**src/rtl/key_event_if.sv**
```systemverilog
// Key-event bundle between the tick/level source and key_event_gen, including
// FSM debug visibility.
// en is a 1-clk tick qualifier with no backpressure; the event outputs are
// 1-clk pulses that the consumer must sample on every clock.
interface key_event_if #(
    parameter int CNT_WIDTH = 10
);
    logic                 en;
    logic                 level;
    logic                 repeat_en;
    logic                 short_press;
    logic                 long_press;
    logic                 repeat_pulse;
    logic                 held;
    logic [1:0]           state;
    logic [CNT_WIDTH-1:0] cnt;

    modport master (
        output en, level, repeat_en,
        input  short_press, long_press, repeat_pulse, held, state, cnt
    );

    modport slave (
        input  en, level, repeat_en,
        output short_press, long_press, repeat_pulse, held, state, cnt
    );
endinterface

```
**src/rtl/key_event_gen.sv**
```systemverilog
// Classifies a debounced key level into short-press, long-press and
// auto-repeat pulses, timed in debouncer ticks.
module key_event_gen #(
    parameter int LONG_TICKS   = 600,
    parameter int REPEAT_TICKS = 150,
    parameter int CNT_WIDTH    = 10
) (
    input  logic        clk,
    input  logic        reset,
    key_event_if.slave  kif
);
    typedef enum logic [1:0] {
        IDLE  = 2'd0,
        PRESS = 2'd1,
        HOLD  = 2'd2
    } state_t;

    localparam logic [CNT_WIDTH-1:0] LONG_TERM   = CNT_WIDTH'(LONG_TICKS - 1);
    localparam logic [CNT_WIDTH-1:0] REPEAT_TERM = CNT_WIDTH'(REPEAT_TICKS - 1);
    localparam logic [CNT_WIDTH-1:0] CNT_ONE     = CNT_WIDTH'(1);

    state_t               state_q, state_d;
    logic [CNT_WIDTH-1:0] cnt_q, cnt_d;
    logic                 short_q, short_d;
    logic                 long_q, long_d;
    logic                 rep_q, rep_d;
    logic                 held_q, held_d;

    always_ff @(posedge clk or negedge reset) begin
        if (!reset) begin
            state_q <= IDLE;
            cnt_q   <= '0;
            short_q <= 1'b0;
            long_q  <= 1'b0;
            rep_q   <= 1'b0;
            held_q  <= 1'b0;
        end else begin
            state_q <= state_d;
            cnt_q   <= cnt_d;
            short_q <= short_d;
            long_q  <= long_d;
            rep_q   <= rep_d;
            held_q  <= held_d;
        end
    end

    // Release is tested before the terminal tick so it wins a same-clock race.
    always_comb begin
        state_d = state_q;
        cnt_d   = cnt_q;
        short_d = 1'b0;
        long_d  = 1'b0;
        rep_d   = 1'b0;
        held_d  = 1'b0;
        case (state_q)
            IDLE: begin
                cnt_d = '0;
                if (kif.level) begin
                    state_d = PRESS;
                end
            end
            PRESS: begin
                if (!kif.level) begin
                    short_d = 1'b1;
                    cnt_d   = '0;
                    state_d = IDLE;
                end else if (kif.en) begin
                    if (cnt_q == LONG_TERM) begin
                        long_d  = 1'b1;
                        held_d  = 1'b1;
                        cnt_d   = '0;
                        state_d = HOLD;
                    end else begin
                        cnt_d = cnt_q + CNT_ONE;
                    end
                end
            end
            HOLD: begin
                held_d = 1'b1;
                if (!kif.level) begin
                    held_d  = 1'b0;
                    cnt_d   = '0;
                    state_d = IDLE;
                end else if (kif.en) begin
                    if (cnt_q == REPEAT_TERM) begin
                        cnt_d = '0;
                        rep_d = kif.repeat_en;
                    end else begin
                        cnt_d = cnt_q + CNT_ONE;
                    end
                end
            end
            default: begin
                cnt_d   = '0;
                state_d = IDLE;
            end
        endcase
    end

    assign kif.short_press  = short_q;
    assign kif.long_press   = long_q;
    assign kif.repeat_pulse = rep_q;
    assign kif.held         = held_q;
    assign kif.state        = state_q;
    assign kif.cnt          = cnt_q;
endmodule

```
**src/flat_wrapper.sv**
```systemverilog
// flat-port wrapper written by rule: the top's interface ports become plain ports
module key_event_gen_flat 
#(
    parameter int LONG_TICKS   = 600,
    parameter int REPEAT_TICKS = 150,
    parameter int CNT_WIDTH    = 10
)
  (clk, reset, kif_en, kif_level, kif_repeat_en, kif_short_press, kif_long_press, kif_repeat_pulse, kif_held, kif_state, kif_cnt);
  key_event_if #(.CNT_WIDTH(CNT_WIDTH)) kif_i ();
  input  logic clk;
  input  logic reset;
  input wire logic [$bits(kif_i.en)-1:0] kif_en;
  input wire logic [$bits(kif_i.level)-1:0] kif_level;
  input wire logic [$bits(kif_i.repeat_en)-1:0] kif_repeat_en;
  output wire logic [$bits(kif_i.short_press)-1:0] kif_short_press;
  output wire logic [$bits(kif_i.long_press)-1:0] kif_long_press;
  output wire logic [$bits(kif_i.repeat_pulse)-1:0] kif_repeat_pulse;
  output wire logic [$bits(kif_i.held)-1:0] kif_held;
  output wire logic [$bits(kif_i.state)-1:0] kif_state;
  output wire logic [$bits(kif_i.cnt)-1:0] kif_cnt;
  assign kif_i.en = kif_en;
  assign kif_i.level = kif_level;
  assign kif_i.repeat_en = kif_repeat_en;
  assign kif_short_press = kif_i.short_press;
  assign kif_long_press = kif_i.long_press;
  assign kif_repeat_pulse = kif_i.repeat_pulse;
  assign kif_held = kif_i.held;
  assign kif_state = kif_i.state;
  assign kif_cnt = kif_i.cnt;
  key_event_gen #(.LONG_TICKS(LONG_TICKS), .REPEAT_TICKS(REPEAT_TICKS), .CNT_WIDTH(CNT_WIDTH)) u_core (.clk(clk), .reset(reset), .kif(kif_i));
endmodule
```
**config.mk**
```make
export PLATFORM = ihp-sg13g2
export DESIGN_NAME = key_event_gen_flat
export DESIGN_NICKNAME = d
export VERILOG_FILES = /design/src/rtl/key_event_if.sv /design/src/rtl/key_event_gen.sv /design/src/flat_wrapper.sv
export SDC_FILE = /design/constraint.sdc
export NUM_CORES = 1
export LEC_CHECK = 0
export BUFFER_PORTS_ARGS = -buffer_cell sg13g2_buf_2
export CORE_UTILIZATION = 35
export DETAILED_ROUTE_END_ITERATION = 6
export GPL_ROUTABILITY_DRIVEN = 0
export HOLD_SLACK_MARGIN = 0.15
export PLACE_DENSITY = 0.57
export SYNTH_ARGS = -nofsm -noshare
export SYNTH_HDL_FRONTEND = slang
export SYNTH_SLANG_ARGS = --single-unit
```
**constraint.sdc**
```tcl
create_clock -name clk -period 3 [get_ports clk]
set_input_delay 0.15 -clock clk [delete_from_list [all_inputs] [get_ports clk]]
set_output_delay 0.15 -clock clk [all_outputs]
set_load 0.02 [all_outputs]
```
**ihp-sg13g2_excerpts/config.mk**
```make
# From ihp-sg13g2/config.mk (excerpt)
# A value set with ?= is a default, which the design's own settings replace.
export DONT_USE_CELLS += \
sg13g2_lgcp_1 \
sg13g2_sighold \
sg13g2_slgcp_1 \
sg13g2_dfrbp_2
export MIN_ROUTING_LAYER    ?= Metal2
export MAX_ROUTING_LAYER    ?= Metal5
```
**ihp-sg13g2_excerpts/tech.lef**
```lef
# From ihp-sg13g2/lef/sg13g2_tech.lef (excerpt)
LAYER Metal1
  TYPE ROUTING ;
  DIRECTION HORIZONTAL ;
  PITCH 0.42 ;
  WIDTH 0.16 ;
END Metal1
LAYER Metal2
  TYPE ROUTING ;
  DIRECTION VERTICAL ;
  PITCH 0.48 ;
  WIDTH 0.20 ;
END Metal2
LAYER Metal3
  TYPE ROUTING ;
  DIRECTION HORIZONTAL ;
  PITCH 0.42 ;
  WIDTH 0.20 ;
END Metal3
LAYER Metal4
  TYPE ROUTING ;
  DIRECTION VERTICAL ;
  PITCH 0.48 ;
  WIDTH 0.20 ;
END Metal4
LAYER Metal5
  TYPE ROUTING ;
  DIRECTION HORIZONTAL ;
  PITCH 0.42 ;
  WIDTH 0.20 ;
END Metal5
# From ihp-sg13g2/lef/sg13g2_stdcell.lef (excerpt)
SITE CoreSite
  CLASS CORE ;
  SIZE 0.48 BY 3.78 ;
END CoreSite
```
**ihp-sg13g2_excerpts/setRC.tcl**
```tcl
# From ihp-sg13g2/setRC.tcl (excerpt)
# kohm/um and pF/um, for estimates until the routed wires are extracted.
set_layer_rc -layer Metal2 -resistance 2.53519E-03 -capacitance 1.69121E-04
set_layer_rc -layer Metal3 -resistance 1.54329E-03 -capacitance 1.82832E-04
set_layer_rc -layer Metal4 -resistance 6.31424E-04 -capacitance 1.66454E-04
set_layer_rc -layer Metal5 -resistance 6.84051E-04 -capacitance 8.57431E-05
set_wire_rc -signal -resistance 2.07259E-03 -capacitance 1.73072E-04
set_wire_rc -clock -resistance 2.48603E-03 -capacitance 1.44812E-04
```
**ihp-sg13g2_excerpts/cells.lib**
```liberty
/* Excerpt of the cell library that the flow read, with its values unchanged. Cells: for some kinds
   of gate, the type with the most instances after synthesis of run 1. Some cells of the worst setup
   path after layout of run 1 are included. Delay tables are given for some arcs of that path. Other
   cells, attributes and tables are omitted. */
/* ihp-sg13g2/lib/sg13g2_stdcell_typ_1p20V_25C.lib */
library (sg13g2_stdcell_typ_1p20V_25C) {
  delay_model : table_lookup;
  capacitive_load_unit (1,pf);
  leakage_power_unit : "1pW";
  time_unit : "1ns";
  voltage_unit : "1V";
  input_threshold_pct_fall : 50;
  input_threshold_pct_rise : 50;
  nom_temperature : 25;
  nom_voltage : 1.2;
  output_threshold_pct_fall : 50;
  output_threshold_pct_rise : 50;
  slew_lower_threshold_pct_fall : 20;
  slew_lower_threshold_pct_rise : 20;
  slew_upper_threshold_pct_fall : 80;
  slew_upper_threshold_pct_rise : 80;
  operating_conditions (sg13g2_stdcell_typ_1p20V_25C) {
    process : 1;
    temperature : 25;
    voltage : 1.2;
  }
  lu_table_template (TIMING_DELAY_7x7ds1) {
    variable_1 : input_net_transition;
    variable_2 : total_output_net_capacitance;
  }
  cell (sg13g2_a21oi_1) {
    area : 9.072;
    cell_leakage_power : 114.477;
    pin (Y) {
      direction : "output";
      function : "!((A1*A2)+B1)";
    }
    pin (A1) {
      direction : "input";
      capacitance : 0.00301392;
    }
    pin (A2) {
      direction : "input";
      capacitance : 0.00304949;
    }
    pin (B1) {
      direction : "input";
      capacitance : 0.00287829;
    }
  }
  cell (sg13g2_dfrbpq_1) {
    area : 48.9888;
    cell_leakage_power : 510.516;
    pin (Q) {
      direction : "output";
      function : "IQ";
      timing () {
        related_pin : "CLK";
        timing_sense : non_unate;
        timing_type : rising_edge;
        cell_fall (TIMING_DELAY_7x7ds1) {
          index_1 ("0.0186, 0.0966, 0.174, 0.3294, 0.6408, 1.263, 2.5074");
          index_2 ("0.001, 0.0234, 0.039, 0.0648, 0.108, 0.18, 0.3");
          values ( \
            "0.154285, 0.209118, 0.243731, 0.300859, 0.396453, 0.555453, 0.820278", \
            "0.191894, 0.246853, 0.281603, 0.338701, 0.434144, 0.593605, 0.857955", \
            "0.217177, 0.272107, 0.306819, 0.363899, 0.459339, 0.618299, 0.883161", \
            "0.253708, 0.308658, 0.343414, 0.400468, 0.495945, 0.654813, 0.919667", \
            "0.304544, 0.359502, 0.394272, 0.451322, 0.546755, 0.705678, 0.97054", \
            "0.373717, 0.428682, 0.463415, 0.520528, 0.615938, 0.774976, 1.03977", \
            "0.460282, 0.51517, 0.549932, 0.607023, 0.702482, 0.861511, 1.12629" \
          );
        }
      }
    }
    pin (CLK) {
      direction : "input";
      capacitance : 0.00276968;
    }
    pin (D) {
      direction : "input";
      capacitance : 0.00141962;
    }
    pin (RESET_B) {
      direction : "input";
      capacitance : 0.00508666;
    }
    ff (IQ,IQN) {
      clear : "RESET_B'";
      clocked_on : "CLK";
      next_state : "D";
    }
  }
  cell (sg13g2_nor2_1) {
    area : 7.2576;
    cell_leakage_power : 82.9235;
    pin (Y) {
      direction : "output";
      function : "!(A+B)";
      timing () {
        related_pin : "B";
        timing_sense : negative_unate;
        timing_type : combinational;
        cell_rise (TIMING_DELAY_7x7ds1) {
          index_1 ("0.0186, 0.0966, 0.174, 0.3294, 0.6408, 1.263, 2.5074");
          index_2 ("0.001, 0.0234, 0.039, 0.0648, 0.108, 0.18, 0.3");
          values ( \
            "0.0354437, 0.167884, 0.257977, 0.406183, 0.654438, 1.06774, 1.75696", \
            "0.0583183, 0.203188, 0.293381, 0.442158, 0.690831, 1.10461, 1.79402", \
            "0.0706742, 0.236449, 0.327929, 0.476635, 0.725244, 1.14, 1.82824", \
            "0.0875366, 0.294866, 0.395804, 0.54924, 0.798443, 1.21217, 1.90141", \
            "0.110238, 0.382659, 0.507416, 0.682432, 0.944948, 1.36212, 2.05097", \
            "0.139966, 0.503209, 0.664244, 0.885028, 1.19355, 1.64636, 2.34522", \
            "0.178398, 0.659607, 0.878351, 1.16965, 1.5666, 2.11326, 2.89652" \
          );
        }
      }
    }
    pin (A) {
      direction : "input";
      capacitance : 0.00304068;
    }
    pin (B) {
      direction : "input";
      capacitance : 0.00291906;
    }
  }
}
```
Use of the excerpt's cells after synthesis of run 1:

Instances and area
* dfrbpq_1: number 16, area 783.8 um^2
* a21oi_1: number 9, area 81.6 um^2
* nor2_1: number 9, area 65.3 um^2
* other types (18): number 56, area 537.1 um^2
* total: number 90, area 1467.8 um^2

Cell delays on the worst setup path of the routed design of run 1:

With extracted wires. A load is pins plus wire; the timer also models wire resistance, so a delay can differ from the table's value at that load.

* kind: register to register
* launch clock arrival: 0.1812 ns

Arcs
* dfrbpq_1: timing arc CLK -> Q, edges rise -> fall, wire delay to the input 0.0000 ns, input transition 0.0496 ns, fanout 4, output load 0.0155 pF, arc delay 0.2048 ns, output arrival 0.3860 ns
* nor2b_1: timing arc B_N -> Y, edges fall -> fall, wire delay to the input 0.0000 ns, input transition 0.0557 ns, fanout 6, output load 0.0244 pF, arc delay 0.1315 ns, output arrival 0.5175 ns
* o21ai_1: timing arc A2 -> Y, edges fall -> rise, wire delay to the input 0.0003 ns, input transition 0.0859 ns, fanout 8, output load 0.0355 pF, arc delay 0.3306 ns, output arrival 0.8484 ns
* nand4_1: timing arc B -> Y, edges rise -> fall, wire delay to the input 0.0005 ns, input transition 0.3711 ns, fanout 1, output load 0.0076 pF, arc delay 0.2158 ns, output arrival 1.0647 ns
* xor2_1: timing arc B -> X, edges fall -> fall, wire delay to the input 0.0001 ns, input transition 0.1566 ns, fanout 1, output load 0.0036 pF, arc delay 0.1360 ns, output arrival 1.2008 ns
* nor2_1: timing arc B -> Y, edges fall -> rise, wire delay to the input 0.0000 ns, input transition 0.0650 ns, fanout 1, output load 0.0028 pF, arc delay 0.0604 ns, output arrival 1.2612 ns

* arrival time: 1.2613 ns
* required time: 3.0615 ns
* setup slack: 1.8002 ns

==> flow_metrics.py, run 1 <==
metrics = {
    "floorplanning": {
        "start_util_pct": 37.7,
        "fp.dieH_um": 99.8,
        "fp-row-count": 16,
        "top_level_ports": 21,
        "core_um2": 3890,
        "die_w_um": 99.8,
        "tap_cells": 0,
        "dieArea_um2": 9950,
    },
    "grt": {
        "grt_antenna_before_repair": 0,
        "grtUsagemetal3_pct": 6.36,
        "grt_max_degree": 9,
        "use_metal2_pct": 10.9,
        "gr-total-overflow": 0,
        "grt_pass1_wl_um": 4230,
        "grt_usage_pct": 4.17,
        "grt-busiest-layer": "Metal2",
        "globalRoutemetal4Util_pct": 0,
        "grt_pass1_vias": 691,
    },
    "power_and_ir_drop": {
        "fin_total_pwr_w": 0.000389,
        "power.density_nw_per_um2": 222,
        "ir_drop_uv": 1620,
        "p_leak_nw": 140,
    },
    "clock_network": {
        "htree_levels": 2,
        "insertion_delay_ns": 0.18,
        "cts_buffers": 5,
        "numClockSinks": 16,
        "path_clk_slew_ns": 0.05,
        "cts_tree": "done",
        "max-clock-path-buffers": 2,
        "clock-root-buffer": "buf_2",
    },
    "critical_path": {
        "crit_chain": "nor2b_1 -> o21ai_1 -> nand4_1 -> xor2_1 -> nor2_1",
        "arrival_ns": 1.26,
        "end_kind": "register",
        "cp-start-kind": "register",
        "slowest_delay_ns": 0.33,
        "required_ns": 3.06,
        "crit_family": "simple AND/OR/NAND/NOR gates",
        "cp_num_buf_inv": 0,
        "crit_fanout": 8,
        "cpMaxStageDelayCell": "o21ai_1",
        "critical_path_class": "reg2reg",
    },
    "logic_synthesis": {
        "synth_compound_area_share_pct": 9.27,
        "syn_inst": 90,
        "synthFlopType": "dfrbpq_1",
        "synth_comb_area_leader": "simple AND/OR/NAND/NOR gates",
        "netlist_area_um2": 1470,
        "synth.yosys.seq_area_share_pct": 53.4,
        "synth.mux.area_fraction_pct": 0,
        "synth-simple-area-share_pct": 26.5,
        "syn_avg_cell_area_um2": 16.3,
        "synth_cell_types": 21,
        "ys_ff_latch": 16,
        "ys_warn_count": 1,
        "synth_area_leaders": "dfrbpq_1 (53%), xor2_1 (5.9%), a21oi_1 (5.6%)",
        "synth_top_area_share_pct": 53.4,
        "synth-xor-area-share_pct": 7.91,
        "synth_area_leader_cell": "dfrbpq_1",
        "synth_nets": 95,
    },
    "route": {
        "routed_via_density": 5.77,
        "dr.pass1.iters": 4,
        "wl_per_cell_um": 22.5,
        "post-route-drc-count": 0,
        "antenna_left": 0,
        "drt_iter0_drc": 57,
        "routed_wl_um": 2670,
        "route.vias.total": 687,
    },
    "placement": {
        "placed_cell_area_um2": 1650,
        "dp_hpwl_um": 2050,
        "numPortBuffers": 20,
    },
    "final_layout": {
        "nets": 126,
        "seq_area_um2": 784,
        "syn2layout_area_growth_pct": 19.2,
        "stdcell_area_um2": 1750,
        "postLayoutCoreUtil_pct": 45.0,
        "multi_input_area_um2": 640,
        "fill_cells": 244,
        "drive_gt1_share_pct": 22.7,
        "diodes": 0,
    },
    "sta": {
        "holdWs_ns": 0.187,
        "worst_pin_slew_ns": 0.371,
        "fin_skew_ns": 0.00741,
        "tns_ns": 0,
        "relSlewSlack_pct": 85.2,
        "drv_fanout": 0,
        "slew_viol_final": 0,
        "rsz0062_at_grt": "false",
        "period_needed_ns": 1.20,
        "hold_viol": 0,
        "max_freq_mhz": 833,
        "setup_viol_count_final": 0,
        "period_share_pct": 40.0,
    },
    "min_path": {
        "hold_path_class": "in2reg",
    },
    "run": {
        "max_cap_violations": 0,
    },
    "run_status": {
        "outcome": "completed",
    },
}
metrics by stage:
stage,std cells,setup WS [ns]
2_1_floorplan,90,1.95
3_3_place_gp,111,1.81
3_5_place_dp,111,1.82
4_1_cts,118,1.80
5_1_grt,119,1.70
6_report,119,1.80
registers in the layout, summed over array words and instances, names as in the netlist:
name	count
u_core.kif.cnt	10
u_core.kif.state	2
u_core.kif.held	1
u_core.kif.long_press	1
u_core.kif.repeat_pulse	1
u_core.kif.short_press	1
cell type report:
| cell class | instances | area share, % |
|---|---|---|
| clock buffers | 5 | 2.59 |
| inverters | 5 | 1.56 |
| multi-input cells | 67 | 36.6 |
| flip-flops and latches | 16 | 44.8 |
| repair buffers | 26 | 14.4 |
cells in the mapped netlist, types with 2 or more instances:
master,n
nor2b_1,5
nand2_1,8
inv_1,5
nor4_1,2
nand3_1,4
dfrbpq_1,16
o21ai_1,6
xor2_1,6
nand2b_1,3
nand4_1,2
nor3_1,3
nor2_1,9
and2_1,4
a21oi_1,9
xnor2_1,2
what timing repair did:
| action | CTS | global route |
|---|---|---|
| resized for setup | 0 | 0 |
| endpoints found under the hold margin | 2 | 2 |
| setup buffers | 0 | 0 |
| hold buffers | 2 | 1 |
power breakdown:
part / switching [W] / total [W] / internal [W]
logic: 0.0000110 / 0.0000197 / 0.00000868
registers: 0.00000138 / 0.000291 / 0.000289
clock network: 0.0000454 / 0.0000784 / 0.0000329
total: 0.0000578 / 0.000389 / 0.000331
kinds of logic (layout without fill, tap and decap cells):
group                  after synthesis  in the layout
buffers and inverters                7             36
XOR/XNOR                             8              8
AND/OR/NAND/NOR                     44             44
flip-flops                          16             16
AO/OA/AOI/OAI                       15             15
layout by cell type, fill, tap and decap left out, drive strengths merged:
cell | synthesis | layout
a21oi | 9 | 9
and2 | 4 | 4
and3 | 1 | 1
buf | 2 | 28
dfrbpq | 16 | 16
dlygate4sd3 | 0 | 3
inv | 5 | 5
nand2 | 8 | 8
nand2b | 3 | 3
nand3 | 4 | 4
nand4 | 2 | 2
nor2 | 10 | 10
nor2b | 6 | 6
nor3 | 3 | 3
nor4 | 2 | 2
o21ai | 6 | 6
or3 | 1 | 1
xnor2 | 2 | 2
xor2 | 6 | 6
path summary, 6_finish.rpt:
kind / slack, ns / to / startpoint / cells past startpoint
min: 0.19 / u_core.kif.cnt[0] / kif_en / 3
min in group asynchronous: 0.51 / u_core.kif.state[0] / reset / 2
min reg2reg: 0.31 / u_core.kif.state[0] / u_core.kif.state[0] / 1
max reg2reg: 1.80 / u_core.kif.cnt[7] / u_core.kif.state[1] / 5
max in group asynchronous: 2.20 / u_core.kif.cnt[1] / reset / 3
max: 1.80 / u_core.kif.cnt[7] / u_core.kif.state[1] / 5
per-layer routing:
layer | wire length, um | part of all wire, % | up-vias
Metal1 | - | - | 370
Metal2 | 1430 | 54 | 311
Metal3 | 1220 | 46 | 6
Metal4 | 23 | 0.86 | 0
Metal5 | 0 | 0 | -
worst min-delay path, cell delays in order:
cell and delay [ns]:
buf_2 0.08, xnor2_1 0.08, nor2_1 0.03
Note: power is estimated with default switching activity, not from simulation.
==> run 2: changes to the inputs <==
clock period = 1.2 ns   (was 3 ns; I/O delays follow)
==> run 2 against run 1 <==
Net effect:
- clock skew increased by 0.0029 ns
- power grew to 2.5 times the previous value
- final cell count increased by 8.4%
- highest routed layer unchanged
- clock power increased to 2.6 times the previous value
- non-clock buffer count rose by 10
- count of clock-buffer cells in the layout did not move
- largest cell class unchanged
- worst setup slack lost 1.7 ns
- global-route usage grew 0.28 points
- largest power group unchanged
- combinational power rose to 2.7 times the previous value
- sequential power grew 150%
- critical path type is now in2reg
==> flow_metrics.py, run 2 (synthesis results as in run 1) <==
metrics = {
    "critical_path": {
        "arrival_ns": 1.15,
        "end_kind": "register",
        "critical_path_class": "in2reg",
        "cp-start-kind": "primary input",
        "required_ns": 1.26,
        "crit_fanout": 8,
    },
    "clock_network": {
        "max-clock-path-buffers": 2,
        "path_clk_slew_ns": 0.05,
        "cts_setup_buffers": 0,
        "insertion_delay_ns": 0.19,
        "htree_levels": 2,
        "numClockSinks": 16,
        "cts_tree": "done",
        "cts_buffers": 5,
        "clock-root-buffer": "buf_2",
    },
    "route": {
        "dr.pass1.iters": 4,
        "drt-metal2-wl_um": 1530,
        "wl_metal3_um": 1280,
        "routed_via_density": 5.47,
        "antenna_left": 0,
        "drt_iter0_drc": 51,
        "routed_wl_um": 2830,
        "metal4RoutedLength_um": 19,
        "wl_per_cell_um": 21.9,
        "route.vias.total": 706,
        "post-route-drc-count": 0,
    },
    "sta": {
        "worst_pin_slew_ns": 0.223,
        "fin_skew_ns": 0.0103,
        "setup_viol_count_final": 0,
        "slew_viol_final": 0,
        "tns_ns": 0,
        "max_freq_mhz": 914,
        "hold_viol": 0,
        "rsz0062_at_grt": "false",
        "relSlewSlack_pct": 91.1,
        "period_needed_ns": 1.09,
        "drv_fanout": 0,
        "period_share_pct": 91.1,
        "fin_ws_ns": 0.106,
    },
    "min_path": {
        "hold_path_class": "reg2reg",
    },
    "floorplanning": {
        "dieArea_um2": 9950,
        "die_w_um": 99.8,
        "fp-row-count": 16,
        "core_um2": 3890,
        "start_util_pct": 37.7,
        "tap_cells": 0,
        "fp.dieH_um": 99.8,
        "top_level_ports": 21,
    },
    "final_layout": {
        "multi_input_area_um2": 651,
        "largest_reg_flops": 10,
        "fill_cells": 238,
        "seq_area_um2": 784,
        "syn2layout_area_growth_pct": 25.5,
        "diodes": 0,
        "layout_common_cells": "buf_2 (25), dfrbpq_1 (16), buf_1 (12)",
        "nets": 136,
        "drive_gt1_share_pct": 21.7,
        "final_common_cell": "buf_2",
    },
    "run_status": {
        "outcome": "completed",
    },
    "grt": {
        "grt_pass1_wl_um": 4580,
        "gr-total-overflow": 0,
        "grt_max_degree": 9,
        "grt_usage_pct": 4.45,
        "grt_antenna_before_repair": 0,
        "grt_pass1_vias": 754,
    },
    "power_and_ir_drop": {
        "ir_drop_uv": 1990,
        "p_leak_nw": 135,
        "power.density_nw_per_um2": 532,
    },
    "placement": {
        "dp_hpwl_um": 2220,
        "numPortBuffers": 20,
        "dp_slack_ns": 0.139,
    },
    "run": {
        "max_cap_violations": 0,
    },
}
run 2: metal layers:
layer	share of wire, %	track usage (%)	up-vias
Metal1	-	-	392
Metal2	54	11.2	312
Metal3	45	7.12	2
Metal4	0.67	0	0
Metal5	0	0	-
run 2: critical path, cell delays in order:
cell,delay [ns]
dlygate4sd3_1,0.36
buf_2,0.10
nor2b_1,0.08
o21ai_1,0.03
buf_1,0.17
nand4_1,0.14
xor2_1,0.13
nor2_1,0.08
run 2: path summary, 6_finish.rpt:
kind	startpoint	endpoint	slack [ns]	depth (start not counted)
max	kif_level	u_core.kif.cnt[9]	0.11	8
min	u_core.kif.state[0]	u_core.kif.state[0]	0.30	1
max reg2reg	u_core.kif.cnt[3]	u_core.kif.cnt[2]	0.14	6
min reg2reg	u_core.kif.state[0]	u_core.kif.state[0]	0.30	1
max in group asynchronous	reset	u_core.kif.cnt[2]	0.50	3
min in group asynchronous	reset	u_core.kif.held	0.41	2
run 2: through the flow:
step | utilization, % | total power [W] | std cells | cell area [um2] | hold slack [ns]
5_1_grt | 47.3 | 0.00101 | 129 | 1840 | 0.335
3_3_place_gp | 44.2 | 0.000782 | 120 | 1720 | 0.226
4_1_cts | 47.1 | 0.000985 | 129 | 1830 | 0.318
6_report | 47.3 | 0.000980 | 129 | 1840 | 0.305
2_1_floorplan | - | 0.000759 | 90 | 1470 | 0.148
3_5_place_dp | 44.2 | 0.000783 | 120 | 1720 | 0.228
run 2: repair_timing:
item                                    CTS  global route
endpoints found under the setup margin    0             3
hold endpoints to repair                  9             0
resized for setup                         0             1
hold buffers                              4             0
run 2: where the power goes:
part | internal (W) | switching, W
Clock | 0.0000824 | 0.000119
Combinational | 0.0000245 | 0.0000294
Sequential | 0.000722 | 0.00000250
Total | 0.000829 | 0.000150
run 2: area by class of cell:
| cell class | instances | area share (%) |
|---|---|---|
| timing repair buffer | 36 | 18.1 |
| inverter | 5 | 1.48 |
| multi-input combinational | 67 | 35.4 |
| sequential | 16 | 42.6 |
| clock buffer | 5 | 2.46 |
==> run 3: changes to the inputs <==
ABC_AREA = 1   (was not set)
==> run 3 against run 2 <==
Net effect:
- utilization fell by 2.6 points
- largest power group unchanged
- critical path depth is 2 higher
- die area rose by 3.1%
- routed wire length rose by 6.5%
- critical path type unchanged
- largest cell class unchanged
- worst setup slack better by 0.024 ns
- maximum frequency increased by 2.2%
- non-clock buffer count fell by 5
- clock power about the same
- critical endpoint is now u_core.kif.cnt[2]
- synthesized area is 4.8% higher
- worst hold slack better by 0.0086 ns
- sequential power grew 5.2%
- count of clock-buffer cells in the layout unchanged
==> flow_metrics.py, run 3 <==
metrics = {
    "sta": {
        "rsz0062_at_grt": "false",
        "holdWs_ns": 0.313,
        "worst_pin_slew_ns": 0.219,
        "slew_viol_final": 0,
        "period_share_pct": 89.1,
        "hold_viol": 0,
        "tns_ns": 0,
        "period_needed_ns": 1.07,
        "relSlewSlack_pct": 91.3,
        "drv_fanout": 0,
        "max_freq_mhz": 935,
        "setup_viol_count_final": 0,
        "fin_skew_ns": 0.00902,
    },
    "logic_synthesis": {
        "synth_cell_types": 21,
        "synth_top_area_share_pct": 50.9,
        "synth_most_common_cell": "nand2_1",
        "netlist_area_um2": 1540,
        "synth_commonest_cells": "nand2_1 (18), dfrbpq_1 (16), inv_1 (13)",
        "synth.yosys.seq_area_share_pct": 50.9,
        "ys_ff_latch": 16,
        "synthFlopType": "dfrbpq_1",
        "syn_inst": 102,
        "ys_warn_count": 1,
        "synth_area_leader_cell": "dfrbpq_1",
        "synth_area_leaders": "dfrbpq_1 (51%), nand2_1 (8.5%), nand3_1 (5.9%)",
        "syn_avg_cell_area_um2": 15.1,
        "synth_nets": 107,
    },
    "route": {
        "post-route-drc-count": 0,
        "drt_iter0_drc": 47,
        "dr.pass1.iters": 4,
        "route.vias.total": 767,
        "antenna_left": 0,
        "routed_via_density": 5.56,
        "routed_wl_um": 3010,
        "wl_per_cell_um": 21.8,
    },
    "power_and_ir_drop": {
        "power.density_nw_per_um2": 569,
        "ir_drop_uv": 2620,
        "p_int_w": 0.000876,
        "p_leak_nw": 152,
        "comb_power_share_pct": 10.6,
        "power.switching_w": 0.000198,
        "switching_share_pct": 18.4,
        "clkPwrFrac_pct": 18.4,
        "pwr-share-seq_pct": 71.0,
    },
    "placement": {
        "dp_hpwl_um": 2340,
        "dpl.cell_count": 128,
        "numPortBuffers": 20,
    },
    "critical_path": {
        "timing.rr.end": "u_core.kif.cnt[6]",
        "critical_path_class": "in2reg",
        "arrival_ns": 1.12,
        "end_kind": "register",
        "required_ns": 1.25,
        "cp_num_buf_inv": 3,
        "timing.rr.start": "u_core.kif.cnt[1]",
        "rrSetupSlack_ns": 0.16,
        "cpMostUsedCell": "nand2_2",
        "crit_chain": "dlygate4sd3_1 -> buf_2 -> nand3_1 -> nand2_2 -> nand2_2 -> inv_2 -> nor2_2 -> nand2_2 -> nand2_2 -> a21oi_1",
        "crit_cells": 10,
        "cp-startpoint": "kif_level",
        "slowest_delay_ns": 0.34,
        "crit_end": "u_core.kif.cnt[2]",
        "cp-start-kind": "primary input",
        "cpMaxStageDelayCell": "dlygate4sd3_1",
        "rr_worst_depth": 8,
        "crit_family": "buffers and inverters",
        "crit_fanout": 7,
    },
    "floorplanning": {
        "die_w_um": 101,
        "tap_cells": 0,
        "start_util_pct": 36.4,
        "fp-row-count": 17,
        "core_um2": 4230,
        "dieArea_um2": 10300,
        "fp.dieH_um": 101,
        "top_level_ports": 21,
    },
    "run_status": {
        "outcome": "completed",
    },
    "min_path": {
        "hold_path_class": "reg2reg",
    },
    "final_layout": {
        "instances_no_fill": 138,
        "drive_gt1_share_pct": 31.2,
        "postLayoutCoreUtil_pct": 44.7,
        "syn2layout_area_growth_pct": 22.8,
        "layout_common_cells": "buf_2 (25), nand2_1 (18), dfrbpq_1 (16)",
        "largest_reg_flops": 10,
        "diodes": 0,
        "nets": 145,
        "final_common_cell": "buf_2",
    },
    "grt": {
        "gr-total-overflow": 0,
        "grt_pass1_vias": 815,
        "grt_max_degree": 9,
        "grt_antenna_before_repair": 0,
        "grt_usage_pct": 4.48,
        "grt_pass1_wl_um": 4920,
    },
    "clock_network": {
        "cts_buffers": 5,
        "cts_resized": 0,
        "cts_tree": "done",
        "max-clock-path-buffers": 2,
        "path_clk_slew_ns": 0.05,
        "numClockSinks": 16,
        "clock-root-buffer": "buf_2",
        "htree_levels": 2,
        "insertion_delay_ns": 0.18,
    },
    "run": {
        "max_cap_violations": 0,
    },
}
==> run 3: cell count changes after synthesis, sizes merged, moves of 4 or more <==
cell   previous run  this run
nand2             8        25
inv               5        16
nand3             4        10
nor3              3         9
a21oi             9         4
o21ai             6         1
xor2              6         1
and2              4         0
==> run 3: power by group through the flow <==
stage | Sequential (W) | Clock (W) | Combinational (W)
2_1_floorplan | 0.000794 | 0 | 0.0000311
3_3_place_gp | 0.000774 | 0 | 0.000107
3_5_place_dp | 0.000774 | 0 | 0.000107
4_1_cts | 0.000763 | 0.000209 | 0.000115
5_1_grt | 0.000764 | 0.000231 | 0.000127
6_report | 0.000763 | 0.000198 | 0.000114
==> run 3: timing repair <==
| action | 4_1_cts | 5_1_grt |
|---|---|---|
| setup buffers | 0 | 1 |
| hold buffers | 4 | 0 |
| endpoints found under the setup margin | 0 | 1 |
| endpoints found under the hold margin | 7 | 0 |
==> run 3: layer usage <==
metal / wire, um / global-route usage (%) / vias up
Metal1: - / - / 410
Metal2: 1620 / 11.4 / 346
Metal3: 1330 / 7.12 / 11
Metal4: 66 / 0 / 0
Metal5: 0 / 0 / -
==> run 3: kinds of logic after synthesis <==
family                 count (synthesis)  synth area share, %
buffers and inverters                 16                 6.25
XOR/XNOR                               3                 2.83
flip-flops                            16                 50.9
AND/OR/NAND/NOR                       61                 36.1
AO/OA/AOI/OAI                          6                 3.89
==> run 3: area by class of cell <==
type / instances / area (um2)
Fill cell: 276 / 2340
Sequential cell: 16 / 784
Inverter: 16 / 96.2
Timing Repair Buffer: 31 / 305
Clock buffer: 5 / 45.4
Multi-Input combinational cell: 70 / 659
==> run 3: metrics by stage <==
step / setup slack, ns / power (W) / area (um2)
detailed placement: 0.127 / 0.000881 / 1760
global placement: 0.188 / 0.000880 / 1760
global route: 0.0367 / 0.00112 / 1890
CTS: 0.119 / 0.00109 / 1870
finish: 0.130 / 0.00107 / 1890
floorplan: 0.180 / 0.000825 / 1540
==> run 3: worst min path at each step <==
stage / start / to / slack [ns] / cells past startpoint
finish: u_core.kif.state[0] / u_core.kif.short_press / 0.31 / 2
global route: u_core.kif.state[0] / u_core.kif.short_press / 0.33 / 2
CTS: u_core.kif.state[0] / u_core.kif.short_press / 0.31 / 2
detailed placement: kif_level / u_core.kif.short_press / 0.21 / 2
global placement: kif_level / u_core.kif.short_press / 0.20 / 2
floorplan: kif_level / u_core.kif.short_press / 0.12 / 1
==> run 3: worst reg2reg max path, stage by stage (launching register included) <==
cell and delay [ns]:
dfrbpq_1 0.24, nand3_1 0.11, buf_4 0.10, inv_1 0.05
nand3_1 0.11, nand2_1 0.08, nand3_1 0.13, inv_1 0.07
nor2_1 0.04
